**src/rtl/shift_left_seq.sv**
```systemverilog
// rtl/shift_left_seq.sv - iterative signed left shifter, one bit per clock, with overflow detect.
// Optional saturation on overflow is enabled by defining SHIFT_LEFT_SAT_EN.
module shift_left_seq #(
  parameter int WIDTH = 9,
  parameter int CNT_W = 3
) (
  input  logic             clock,
  input  logic             reset,
  input  logic             in_valid,
  output logic             in_ready,
  input  logic [WIDTH-1:0] in,
  input  logic [CNT_W-1:0] count,
  output logic             out_valid,
  input  logic             out_ready,
  output logic [WIDTH-1:0] out_q,
  output logic             ovf
);

  typedef enum logic [1:0] {
    IDLE  = 2'd0,
    SHIFT = 2'd1,
    DONE  = 2'd2
  } state_t;

  state_t             state;
  state_t             next_state;
  logic [WIDTH-1:0]   data;
  logic [CNT_W-1:0]   remaining;
  logic               ovf_r;

  always_ff @(posedge clock or posedge reset) begin
    if (reset) begin
      state <= IDLE;
    end else begin
      state <= next_state;
    end
  end

  always_comb begin
    next_state = state;
    in_ready   = 1'b0;
    out_valid  = 1'b0;
    case (state)
      IDLE: begin
        in_ready = 1'b1;
        if (in_valid) begin
          next_state = (count == '0) ? DONE : SHIFT;
        end
      end
      SHIFT: begin
        if (remaining == CNT_W'(1)) begin
          next_state = DONE;
        end
      end
      DONE: begin
        out_valid = 1'b1;
        if (out_ready) begin
          next_state = IDLE;
        end
      end
      default: next_state = IDLE;
    endcase
  end

  // Overflow is judged on the pre-shift word: the bit about to become the MSB
  // must equal the current sign bit, otherwise the shift changes the sign.
  always_ff @(posedge clock or posedge reset) begin
    if (reset) begin
      data      <= '0;
      remaining <= '0;
      ovf_r     <= 1'b0;
    end else begin
      case (state)
        IDLE: begin
          if (in_valid) begin
            data      <= in;
            remaining <= count;
            ovf_r     <= 1'b0;
          end
        end
        SHIFT: begin
          ovf_r     <= ovf_r | (data[WIDTH-1] ^ data[WIDTH-2]);
          data      <= {data[WIDTH-2:0], 1'b0};
          remaining <= remaining - CNT_W'(1);
        end
        default: begin
        end
      endcase
    end
  end

  assign ovf = ovf_r;

`ifdef SHIFT_LEFT_SAT_EN
  logic sign_r;

  always_ff @(posedge clock or posedge reset) begin
    if (reset) begin
      sign_r <= 1'b0;
    end else if (state == IDLE && in_valid) begin
      sign_r <= in[WIDTH-1];
    end
  end

  always_comb begin
    out_q = data;
    if (ovf_r) begin
      out_q = sign_r ? {1'b1, {(WIDTH-1){1'b0}}} : {1'b0, {(WIDTH-1){1'b1}}};
    end
  end
`else
  assign out_q = data;
`endif

endmodule
```
**config.mk**
```make
export PLATFORM = asap7
export DESIGN_NAME = shift_left_seq
export DESIGN_NICKNAME = d
export VERILOG_FILES = /design/src/rtl/shift_left_seq.sv
export SDC_FILE = /design/constraint.sdc
export NUM_CORES = 1
export LEC_CHECK = 0
export ABC_AREA = 1
export BUFFER_PORTS_ARGS = -buffer_cell BUFx4_ASAP7_75t_R
export CORE_MARGIN = 1.5
export CORE_UTILIZATION = 53
export CORNER = BC
export DETAILED_ROUTE_END_ITERATION = 6
export GPL_TIMING_DRIVEN = 0
export PLACE_DENSITY_LB_ADDON = 0.3
export SLEW_MARGIN = 5
export SYNTH_ARGS = -nofsm -noshare
export SYNTH_HDL_FRONTEND = slang
export SYNTH_SLANG_ARGS = --single-unit
```
**constraint.sdc**
```tcl
# times in ps, capacitances in fF
create_clock -name clock -period 160 [get_ports clock]
set_input_delay 24 -clock clock [delete_from_list [all_inputs] [get_ports clock]]
set_output_delay 24 -clock clock [all_outputs]
set_load 2 [all_outputs]
```
== Word level (Yosys, flattened, before mapping) ==
Index checks and enable logic that the tools add are counted.
Operators by class
  $add $sub $neg: 1
  equal/unequal tests: 6
  multiplexer cells: 13
  bitwise gates (word level): 2
  reductions and logical operators: 5
Operator list (number)
  $pmux 9 s2: 1
  $mux 9: 1
  $mux 2: 4
  $ne 2x2->1 const B: 3
  $pmux 2 s3: 1
  $pmux 3 s2: 1
  $eq 3x1->1 const B: 1
  $logic_not 3->1: 1
  $mux 1: 3
  $mux 3: 1
  $reduce_and 3->1: 1
  $sub 3x1->3 const B: 1
  $eq 2x1->1 const B: 1
  $eq 2x2->1 const B: 1
  $logic_not 2->1: 1
  $pmux 1 s2: 1
  $reduce_and 2->1: 1
  $reduce_bool 2->1: 1
  $or 1x1->1: 1
  $xor 1x1->1: 1
Word-level totals
  register bits after elaboration: 15
  bits of input ports: 16
  output and inout port bits: 12
  word-level logic and storage cells: 31

== Logic depth before layout (Yosys ltp) ==
Gate-level depths: netlist of the first run.
  depth in word-level cells: 4
  depth in mapped cells: 7
  mapped depth without buffers: 5

== Least setup slack after synthesis of the first run ==
OpenSTA, ideal clock, no wires.
  path kind: flip-flop to flip-flop
  from: register state[0]
  to: register remaining[1]
  library setup time: 15.1 ps
  data arrival time: 131.4 ps
  data required time: 144.9 ps
  slack: 13.5 ps
  cell stages (with the launch flop): 7
  path buffers: 1
  clock period less this slack: 146.5 ps
  cell sequence: DFFASRHQNx1 > INVx2 > OAI21x1 > INVx2 > BUFx6f > OAI21x1 > OAI21x1
On the way
  cells in the longest elaborated chain, start to end: 3
  elaborated cells between the ends (all ways): 6
  classes of those cells: 2 x eq/ne; 1 x mux; 3 x reduce/logical
Ends and longest elaborated chain
  start: declaration: RTL line 25  | state_t state;
  start signal: assignment: RTL line 35  | state <= next_state;
  $eq 2x1->1 or $logic_not 2->1 (tied branches): RTL line 73  | case (state)
  $reduce_bool 2->1 (no source line) or $ne 2x2->1 (tied branches)
  $reduce_and 2->1 (no source line)
  end signal: assignment: RTL line 77  | remaining <= count;
  end signal: assignment: RTL line 84  | remaining <= remaining - CNT_W'(1);
  end: declaration: RTL line 28  | logic [CNT_W-1:0] remaining;
Parallel ways exist; a longest one is shown, timed or not.
A chain may end at the register's enable or synchronous reset.

== Final worst setup path of the first run ==
  from: register state[0]
  to: register data[4] (netlist: out_q[4])
On the way
  cells in the longest elaborated chain, start to end: 3
  elaborated cells between the ends (all ways): 6
  classes of those cells: 2 x eq/ne; 1 x mux; 3 x reduce/logical
Ends and longest elaborated chain
  $eq 2x1->1 or $logic_not 2->1 (tied branches): RTL line 73
  $reduce_bool 2->1 (no source line) or $ne 2x2->1 (tied branches)
  $reduce_and 2->1 (no source line)
  end signal: assignment: RTL line 76  | data <= in;
  end signal: assignment: RTL line 83  | data <= {data[WIDTH-2:0], 1'b0};
  end: declaration: RTL line 27  | logic [WIDTH-1:0] data;
Parallel ways exist; a longest one is shown, timed or not.

==> results of run 1 <==
[worst min path at each step]
stage	end	slack (ps)	from
4_1_cts	out_q[0]	7	in[0]
3_5_place_dp	out_q[0]	44	in[0]
3_3_place_gp	out_q[0]	44	in[0]
5_1_grt	out_q[0]	5	in[0]
2_1_floorplan	out_q[0]	26	in[0]
6_report	out_q[0]	7	in[0]
[sequential cells by signal (all words and copies together) (netlist names)]
register,flops
ovf,1
state,2
out_q,9
remaining,3
[cell families (layout without fill, tap and decap cells)]
| family | count (synthesis) | count (layout) |
|---|---|---|
| buf+inv | 22 | 59 |
| flops | 15 | 15 |
| simple gates | 35 | 35 |
| xor+xnor | 2 | 2 |
| compound gates | 30 | 30 |
| other cells | 1 | 15 |
[metal layers]
layer	GRT usage [%]	part of all wire [%]	up-vias
M7	0	0	-
M2	10.9	36	566
M3	10.2	48	48
M4	2.06	7.6	22
M1	-	-	413
M6	0	0	0
M5	2.77	7.6	0
[layout make-up]
cell class / count / area [um2] / share of cell area [%]
Multi-Input combinational cell: 67 / 7.12 / 36.3
Sequential cell: 15 / 5.69 / 29.0
Timing Repair Buffer: 33 / 3.31 / 16.9
Tap cell: 36 / 1.05 / 5.35
Inverter: 17 / 0.802 / 4.09
Buffer: 5 / 0.714 / 3.64
Tie cell: 15 / 0.656 / 3.34
Clock buffer: 4 / 0.292 / 1.49
[timing repair]
action	in CTS	in global routing
endpoints found under the setup margin	2	11
setup buffers	2	4
pin swaps	1	1
resized for setup	2	0
[power by group]
group,internal [mW],switching [mW]
combinational,0.370,0.370
sequential,0.248,0.0768
clock,0.0334,0.0454
[cell usage in the layout (no fill, tap or decap)]
cell	n
AOI21x1	10
AND3x1	2
AO21x1	1
NAND2x1	11
INVx2	2
XNOR2x2	1
BUFx3	7
BUFx6f	2
NAND2x2	1
NOR3x1	2
INVx1	14
OA21x2	1
AO22x1	1
BUFx2	5
DFFASRHQNx1	15
NOR2x1	5
OAI21x1	17
NOR2x2	1
XOR2x2	1
TIEHIx1	15
AND2x2	9
INVx3	1
BUFx4	25
BUFx4f	2
BUFx12f	1
OR2x2	4
==> flow_metrics.env, run 1 <==
export IMPL_rsz0062_at_grt="true"
export IMPL_syn_area_per_cell_um2=0.137
export IMPL_clock_fmax_mhz=6470
export IMPL_drt_initial_drc_count=26
export IMPL_cts_buffer_depth=2
export IMPL_status="finished, final reports clean"
export IMPL_io_buffers=27
export IMPL_route_vias_total=1049
export IMPL_h_tree_depth=1
export IMPL_ir_drop_mv=22.7
export IMPL_firstDrtPassIters=2
export IMPL_hold_buffers=0
export IMPL_finalWirelength_um=275
export IMPL_final_area_um2=19.6
export IMPL_holdCritPathClass="input pin to register"
export IMPL_initial_core_util_pct=57.0
export IMPL_maxSlewViolCount=0
export IMPL_path_depth=6
export IMPL_core_area_um2=25.2
export IMPL_clkSinkCount=15
export IMPL_grt_max_degree=16
export IMPL_relSlewSlack_pct=71.7
export IMPL_hold_path_depth=2
export IMPL_cts_root_buf="BUFx2"
export IMPL_synth_top_cell_area_share_pct=39.6
export IMPL_routabilityCongestion=0.479
export IMPL_dr_wl_m3_um=133
export IMPL_viasPerCell=5.46
export IMPL_grt_overflow=0
export IMPL_end_kind="register"
export IMPL_reg2regPathDepth=6
export IMPL_synth_seq_cells=15
export IMPL_critical_path_max_stage_delay_ps=55
export IMPL_hold_viol=0
export IMPL_skew_ps=2.51
export IMPL_power_mw=1.14
export IMPL_n_antenna_cell=0
export IMPL_nNetsFinal=173
export IMPL_powerDensity_nw_per_um2=58300
export IMPL_synth_xor_area_share_pct=2.23
export IMPL_cpLargestDelayFamily="flip-flops"
export IMPL_fillers=129
export IMPL_synth_top_cell_by_area="DFFASRHQNx1"
export IMPL_die_x_um=8.21
export IMPL_ys_async_sr_fraction_pct=100
export IMPL_tightest_slew_ps=90.4
export IMPL_fp_row_count=18
export IMPL_area_growth_synth_to_final_pct=36.7
export IMPL_worst_path_buf_inv=2
export IMPL_place_area_um2=18.8
export IMPL_setup_violations=0
export IMPL_reg2reg_from="state[0]"
export IMPL_synth_area_top_cells="DFFASRHQNx1 40%, OAI21x1 14%, AOI21x1 8.1%"
export IMPL_dpl_cell_count=182
export IMPL_yosys_area_share_simple_pct=23.1
export IMPL_required_ps=179
export IMPL_synth_ff_type="DFFASRHQNx1"
export IMPL_post_route_period_util_pct=96.6
export IMPL_p_leak_nw=10.5
export IMPL_synthTopCellsByCount="17 x OAI21x1, 15 x DFFASRHQNx1, 14 x INVx1, 11 x NAND2x1, 10 x AOI21x1"
export IMPL_grt_usage_pct=5.26
export IMPL_crit_start="state[0]"
export IMPL_pin_count=28
export IMPL_dpl_worst_slack_ps=4.33
export IMPL_period_needed_ps=155
export IMPL_instances_no_fill=192
export IMPL_cts_tree="done"
export IMPL_crit_path_start_kind="register"
export IMPL_ys_seq_area_share_pct=39.6
export IMPL_path_clk_slew_ps=20
export IMPL_grt_pass1_wl_um=463
export IMPL_crit_path_max_fanout=10
export IMPL_drc=0
export IMPL_netlist_instances=105
export IMPL_synth_distinct_cells=24
export IMPL_synthAdderAreaFrac_pct=0
export IMPL_fin_hold_ws_ps=7.10
export IMPL_critPathArrivalTime_ps=173
export IMPL_synth_comb_area_leader="compound AO/OA/AOI/OAI gates"
export IMPL_clk_latency_ps=32
export IMPL_grt_pass1_vias=1019
export IMPL_routedWlPerCell_um=1.43
export IMPL_wl_m2_um=99
export IMPL_cts_made_buffers=3
export IMPL_die_area_um2=67.3
export IMPL_slowest_stage="DFFASRHQNx1"
export IMPL_final_layout_size_suffix_gt1_share_pct=40.4
export IMPL_cap_viol_max_count=0
export IMPL_final_util_pct=77.9
export IMPL_ant_nets=0
export IMPL_synth_compound_area_share_pct=24.2
export IMPL_r2r_slack_ps=5
export IMPL_r2r_end="out_q[4]"
export IMPL_syn_area_um2=14.4
export IMPL_yosysMostFrequentCell="OAI21x1"
export IMPL_die_h_um=8.21
export IMPL_setup_slack_ps=5.46
export IMPL_cp_cell_sequence="BUFx3 -> NOR2x2 -> BUFx12f -> NAND2x1 -> OAI21x1 -> AOI21x1"
export IMPL_setup_tns_final_ps=0
export IMPL_dr_wl_m4_um=21
export IMPL_critPathKind="register to register"
export IMPL_crit_path_end="out_q[4]"
export IMPL_place_hpwl_um=221
export IMPL_yosysWarnings=1
Power figures use the tool's default switching activity.
==> inputs of run 2 (changes only) <==
CTS_CLUSTER_SIZE = 25   (was not set)
clock period = 170 ps   (was 160 ps; I/O delays follow)
==> flow_metrics.env, run 2 (synthesis gave the netlist of run 1 again) <==
export IMPL_status="finished, final reports clean"
export IMPL_route_vias_total=1020
export IMPL_grt_overflow=0
export IMPL_instances_no_fill=188
export IMPL_final_layout_size_suffix_gt1_share_pct=39.5
export IMPL_cp_cell_sequence="INVx2 -> NOR2x1 -> BUFx4"
export IMPL_grt_pass1_wl_um=449
export IMPL_p_comb_share_pct=63.8
export IMPL_hold_viol=0
export IMPL_dr_wl_m3_um=130
export IMPL_pwr_share_seq_pct=29.2
export IMPL_setup_tns_final_ps=0
export IMPL_io_buffers=27
export IMPL_die_h_um=8.21
export IMPL_cap_viol_max_count=0
export IMPL_crit_start="state[0]"
export IMPL_crit_path_start_kind="register"
export IMPL_power_switching_uw=460
export IMPL_cts_tree="done"
export IMPL_clock_fmax_mhz=6100
export IMPL_clk_latency_ps=32
export IMPL_netSwitchingFraction_pct=43.6
export IMPL_p_leak_nw=10.2
export IMPL_area_growth_synth_to_final_pct=34.4
export IMPL_setup_violations=0
export IMPL_pin_count=28
export IMPL_required_ps=145
export IMPL_n_antenna_cell=0
export IMPL_dr_wl_m4_um=21
export IMPL_dpl_cell_count=182
export IMPL_maxSlewViolCount=0
export IMPL_power_mw=1.05
export IMPL_rsz0062_at_grt="false"
export IMPL_m3_usage_pct=9.85
export IMPL_cts_buffer_depth=2
export IMPL_ir_drop_mv=21.3
export IMPL_place_hpwl_um=221
export IMPL_final_area_um2=19.3
export IMPL_post_route_period_util_pct=96.5
export IMPL_ant_nets=0
export IMPL_crit_path_max_fanout=4
export IMPL_drc=0
export IMPL_routedWlPerCell_um=1.43
export IMPL_grt_max_degree=16
export IMPL_tightest_slew_ps=90.4
export IMPL_p_int_uw=595
export IMPL_place_area_um2=18.8
export IMPL_reg2regPathDepth=6
export IMPL_final_common_cell="BUFx4"
export IMPL_routabilityCongestion=0.479
export IMPL_final_util_pct=76.6
export IMPL_critPathArrivalTime_ps=139
export IMPL_reg2reg_from="state[0]"
export IMPL_hold_path_depth=2
export IMPL_die_x_um=8.21
export IMPL_viasPerCell=5.43
export IMPL_top_usage_layer="M2"
export IMPL_fp_row_count=18
export IMPL_critPathKind="register to output pin"
export IMPL_nNetsFinal=169
export IMPL_die_area_um2=67.3
export IMPL_fillers=136
export IMPL_largest_reg_flops=9
export IMPL_final_cell_mix="27 x BUFx4, 17 x OAI21x1, 15 x DFFASRHQNx1, 15 x TIEHIx1, 14 x INVx1"
export IMPL_firstDrtPassIters=2
export IMPL_cts_made_buffers=3
export IMPL_gr_usage_m2_pct=10.5
export IMPL_end_kind="output pin"
export IMPL_slowest_stage="DFFASRHQNx1"
export IMPL_holdCritPathClass="input pin to register"
export IMPL_initial_core_util_pct=57.0
export IMPL_clockPowerShare_pct=7.0
export IMPL_h_tree_depth=1
export IMPL_critical_path_max_stage_delay_ps=60
export IMPL_clkSinkCount=15
export IMPL_path_clk_slew_ps=20
export IMPL_grt_usage_pct=5.13
export IMPL_period_needed_ps=164
export IMPL_use_m4_pct=2.06
export IMPL_grt_pass1_vias=996
export IMPL_cts_root_buf="BUFx2"
export IMPL_powerDensity_nw_per_um2=54600
export IMPL_finalWirelength_um=269
export IMPL_skew_ps=2.56
export IMPL_min_from="in[0]"
export IMPL_core_area_um2=25.2
export IMPL_drt_initial_drc_count=27
export IMPL_wl_m2_um=96
export IMPL_relSlewSlack_pct=71.7
-- run 2: cell type report --
type                            instances  area (um2)  share of cell area [%]
Inverter                               17       0.802                    4.15
Multi-Input combinational cell         67        7.17                    37.2
Tap cell                               36        1.05                    5.44
Sequential cell                        15        5.69                    29.5
Tie cell                               15       0.656                    3.40
Clock buffer                            4       0.292                    1.51
Timing Repair Buffer                   29        2.93                    15.2
Buffer                                  5       0.714                    3.70
-- run 2: stage by stage --
step                      hold WS [ps]  worst slack, ps
after floorplan                   27.4             23.5
after global placement            45.1             15.0
after detailed placement          45.3             14.3
after CTS                         8.38             1.68
after global routing              6.59             1.32
final                             8.57             5.99
-- run 2: worst paths after layout --
path	end	slack, ps
setup / recovery	out_valid	6
setup reg to reg	out_q[4]	10
hold / removal	out_q[0]	9
min in group asynchronous	out_q[8]	16
max in group asynchronous	remaining[0]	137
hold reg to reg	ovf	51
-- run 2: routing by layer --
layer | vias up | share of wire (%)
M1 | 405 | -
M2 | 547 | 36
M3 | 46 | 48
M4 | 22 | 7.8
M5 | 0 | 7.8
M6 | 0 | 0
M7 | - | 0
-- run 2: repair_timing --
action | in CTS | in global routing
resized for setup | 0 | 1
pin swaps | 1 | 0
setup endpoints to repair | 1 | 2
hold buffers | 0 | 0
setup buffers | 0 | 2
-- run 2: power groups by stage --
stage / logic, mW / clock network [mW] / registers, mW
2_1_floorplan: 0.513 / 0 / 0.304
3_3_place_gp: 0.647 / 0 / 0.310
3_5_place_dp: 0.655 / 0 / 0.313
4_1_cts: 0.656 / 0.0750 / 0.309
5_1_grt: 0.702 / 0.0802 / 0.313
6_report: 0.673 / 0.0741 / 0.308
-- run 2: critical path: cells and delay by family, from the launching register on --
family,cells,cell delay (ps)
buffers and inverters,2,37
DFF,1,60
and+or+nand+nor,1,9
==> inputs of run 3 (changes only) <==
CORE_ASPECT_RATIO = 1.1   (was not set)
==> flow_metrics.env, run 3 (synthesis gave the netlist of run 1 again) <==
export IMPL_status="finished, final reports clean"
export IMPL_io_buffers=27
export IMPL_fillers=144
export IMPL_routedWlPerCell_um=1.39
export IMPL_required_ps=145
export IMPL_cts_tree="done"
export IMPL_area_growth_synth_to_final_pct=33.8
export IMPL_setup_tns_final_ps=0
export IMPL_crit_path_max_fanout=8
export IMPL_hold_viol=0
export IMPL_tightest_slew_ps=92.2
export IMPL_routabilityCongestion=0.498
export IMPL_final_layout_size_suffix_gt1_share_pct=38.4
export IMPL_critical_path_max_stage_delay_ps=44
export IMPL_dpl_worst_slack_ps=14.9
export IMPL_n_antenna_cell=0
export IMPL_critPathArrivalTime_ps=138
export IMPL_grt_pass1_vias=1067
export IMPL_nNetsFinal=168
export IMPL_final_util_pct=76.2
export IMPL_die_area_um2=67.4
export IMPL_p_leak_nw=10.1
export IMPL_setup_slack_ps=6.18
export IMPL_r2r_slack_ps=17
export IMPL_clk_latency_ps=32
export IMPL_post_route_period_util_pct=96.4
export IMPL_holdCritPathClass="input pin to register"
export IMPL_path_clk_slew_ps=20
export IMPL_grt_max_degree=16
export IMPL_route_vias_total=1052
export IMPL_crit_path_start_kind="register"
export IMPL_initial_core_util_pct=57.0
export IMPL_die_h_um=8.46
export IMPL_cpLargestDelayFamily="buffers and inverters"
export IMPL_maxSlewViolCount=0
export IMPL_critPathKind="register to output pin"
export IMPL_fp_row_count=19
export IMPL_dr_wl_m4_um=26
export IMPL_final_cell_mix="27 x BUFx4, 17 x OAI21x1, 15 x DFFASRHQNx1, 15 x TIEHIx1, 14 x INVx1"
export IMPL_cts_made_buffers=3
export IMPL_setup_violations=0
export IMPL_relSlewSlack_pct=71.2
export IMPL_ant_nets=0
export IMPL_final_common_cell="BUFx4"
export IMPL_ir_drop_mv=19.3
export IMPL_grt_overflow=0
export IMPL_clock_fmax_mhz=6100
export IMPL_slowest_stage="DFFASRHQNx1"
export IMPL_die_x_um=7.96
export IMPL_cts_resized=0
export IMPL_rsz0062_at_grt="false"
export IMPL_dr_wl_m3_um=129
export IMPL_wl_m2_um=92
export IMPL_viasPerCell=5.57
export IMPL_h_tree_depth=1
export IMPL_largest_reg_flops=9
export IMPL_firstDrtPassIters=2
export IMPL_clkSinkCount=15
export IMPL_finalWirelength_um=263
export IMPL_drt_initial_drc_count=1
export IMPL_core_area_um2=25.2
export IMPL_cap_viol_max_count=0
export IMPL_grt_pass1_wl_um=456
export IMPL_cp_cell_sequence="BUFx6f -> NAND2x1 -> INVx1 -> BUFx4"
export IMPL_place_hpwl_um=219
export IMPL_pin_count=28
export IMPL_drc=0
export IMPL_worst_path_buf_inv=3
export IMPL_multi_input_area_um2=7.12
export IMPL_grt_usage_pct=5.24
export IMPL_powerDensity_nw_per_um2=54100
export IMPL_cts_root_buf="BUFx2"
export IMPL_end_kind="output pin"
export IMPL_power_mw=1.04
export IMPL_cts_buffer_depth=2
export IMPL_fin_hold_ws_ps=8.37
export IMPL_skew_ps=2.29
export IMPL_period_needed_ps=164
export IMPL_regArea_um2=5.69
export IMPL_hold_buffers=0
## run 3: cell count changes in the layout (fill, tap and decap cells not counted), sizes merged
cell and delta:
BUF -1
## run 3: repair_timing
action	4_1_cts	5_1_grt
setup endpoints to repair	0	1
setup buffers	0	1
hold endpoints to repair	0	0
## run 3: worst paths after layout
path	start	endpoint	cells after the start
max	state[1]	in_ready	4
min	in[0]	out_q[0]	2
max reg2reg	state[0]	out_q[4]	6
min reg2reg	out_q[0]	out_q[1]	3
max in group asynchronous	reset	ovf	2
min in group asynchronous	reset	out_q[5]	2
## run 3: report_power, final
group / internal [mW] / switching [mW]
clock network: 0.0314 / 0.0432
logic: 0.323 / 0.336
registers: 0.233 / 0.0727
## run 3: metrics by stage
step | std cells | area (um2)
2_1_floorplan | 119 | 15.0
3_3_place_gp | 184 | 18.8
3_5_place_dp | 184 | 18.8
4_1_cts | 188 | 19.1
5_1_grt | 189 | 19.2
6_report | 189 | 19.2
## run 3: layout make-up
class | instances | share of cell area [%]
repair buffers | 28 | 14.8
tie cells | 15 | 3.41
clock buffers | 4 | 1.52
inverters | 17 | 4.17
well taps | 38 | 5.77
flip-flops and latches | 15 | 29.6
plain buffers | 5 | 3.72
multi-input cells | 67 | 37.0
## run 3: metal layers
metal | track usage, % | vias up | share of wire (%)
M3 | 11.1 | 65 | 49
M7 | 0 | - | 0
M5 | 1.53 | 0 | 5.3
M4 | 2.63 | 15 | 9.9
M1 | - | 403 | -
M6 | 0 | 0 | 0
M2 | 10.3 | 569 | 35
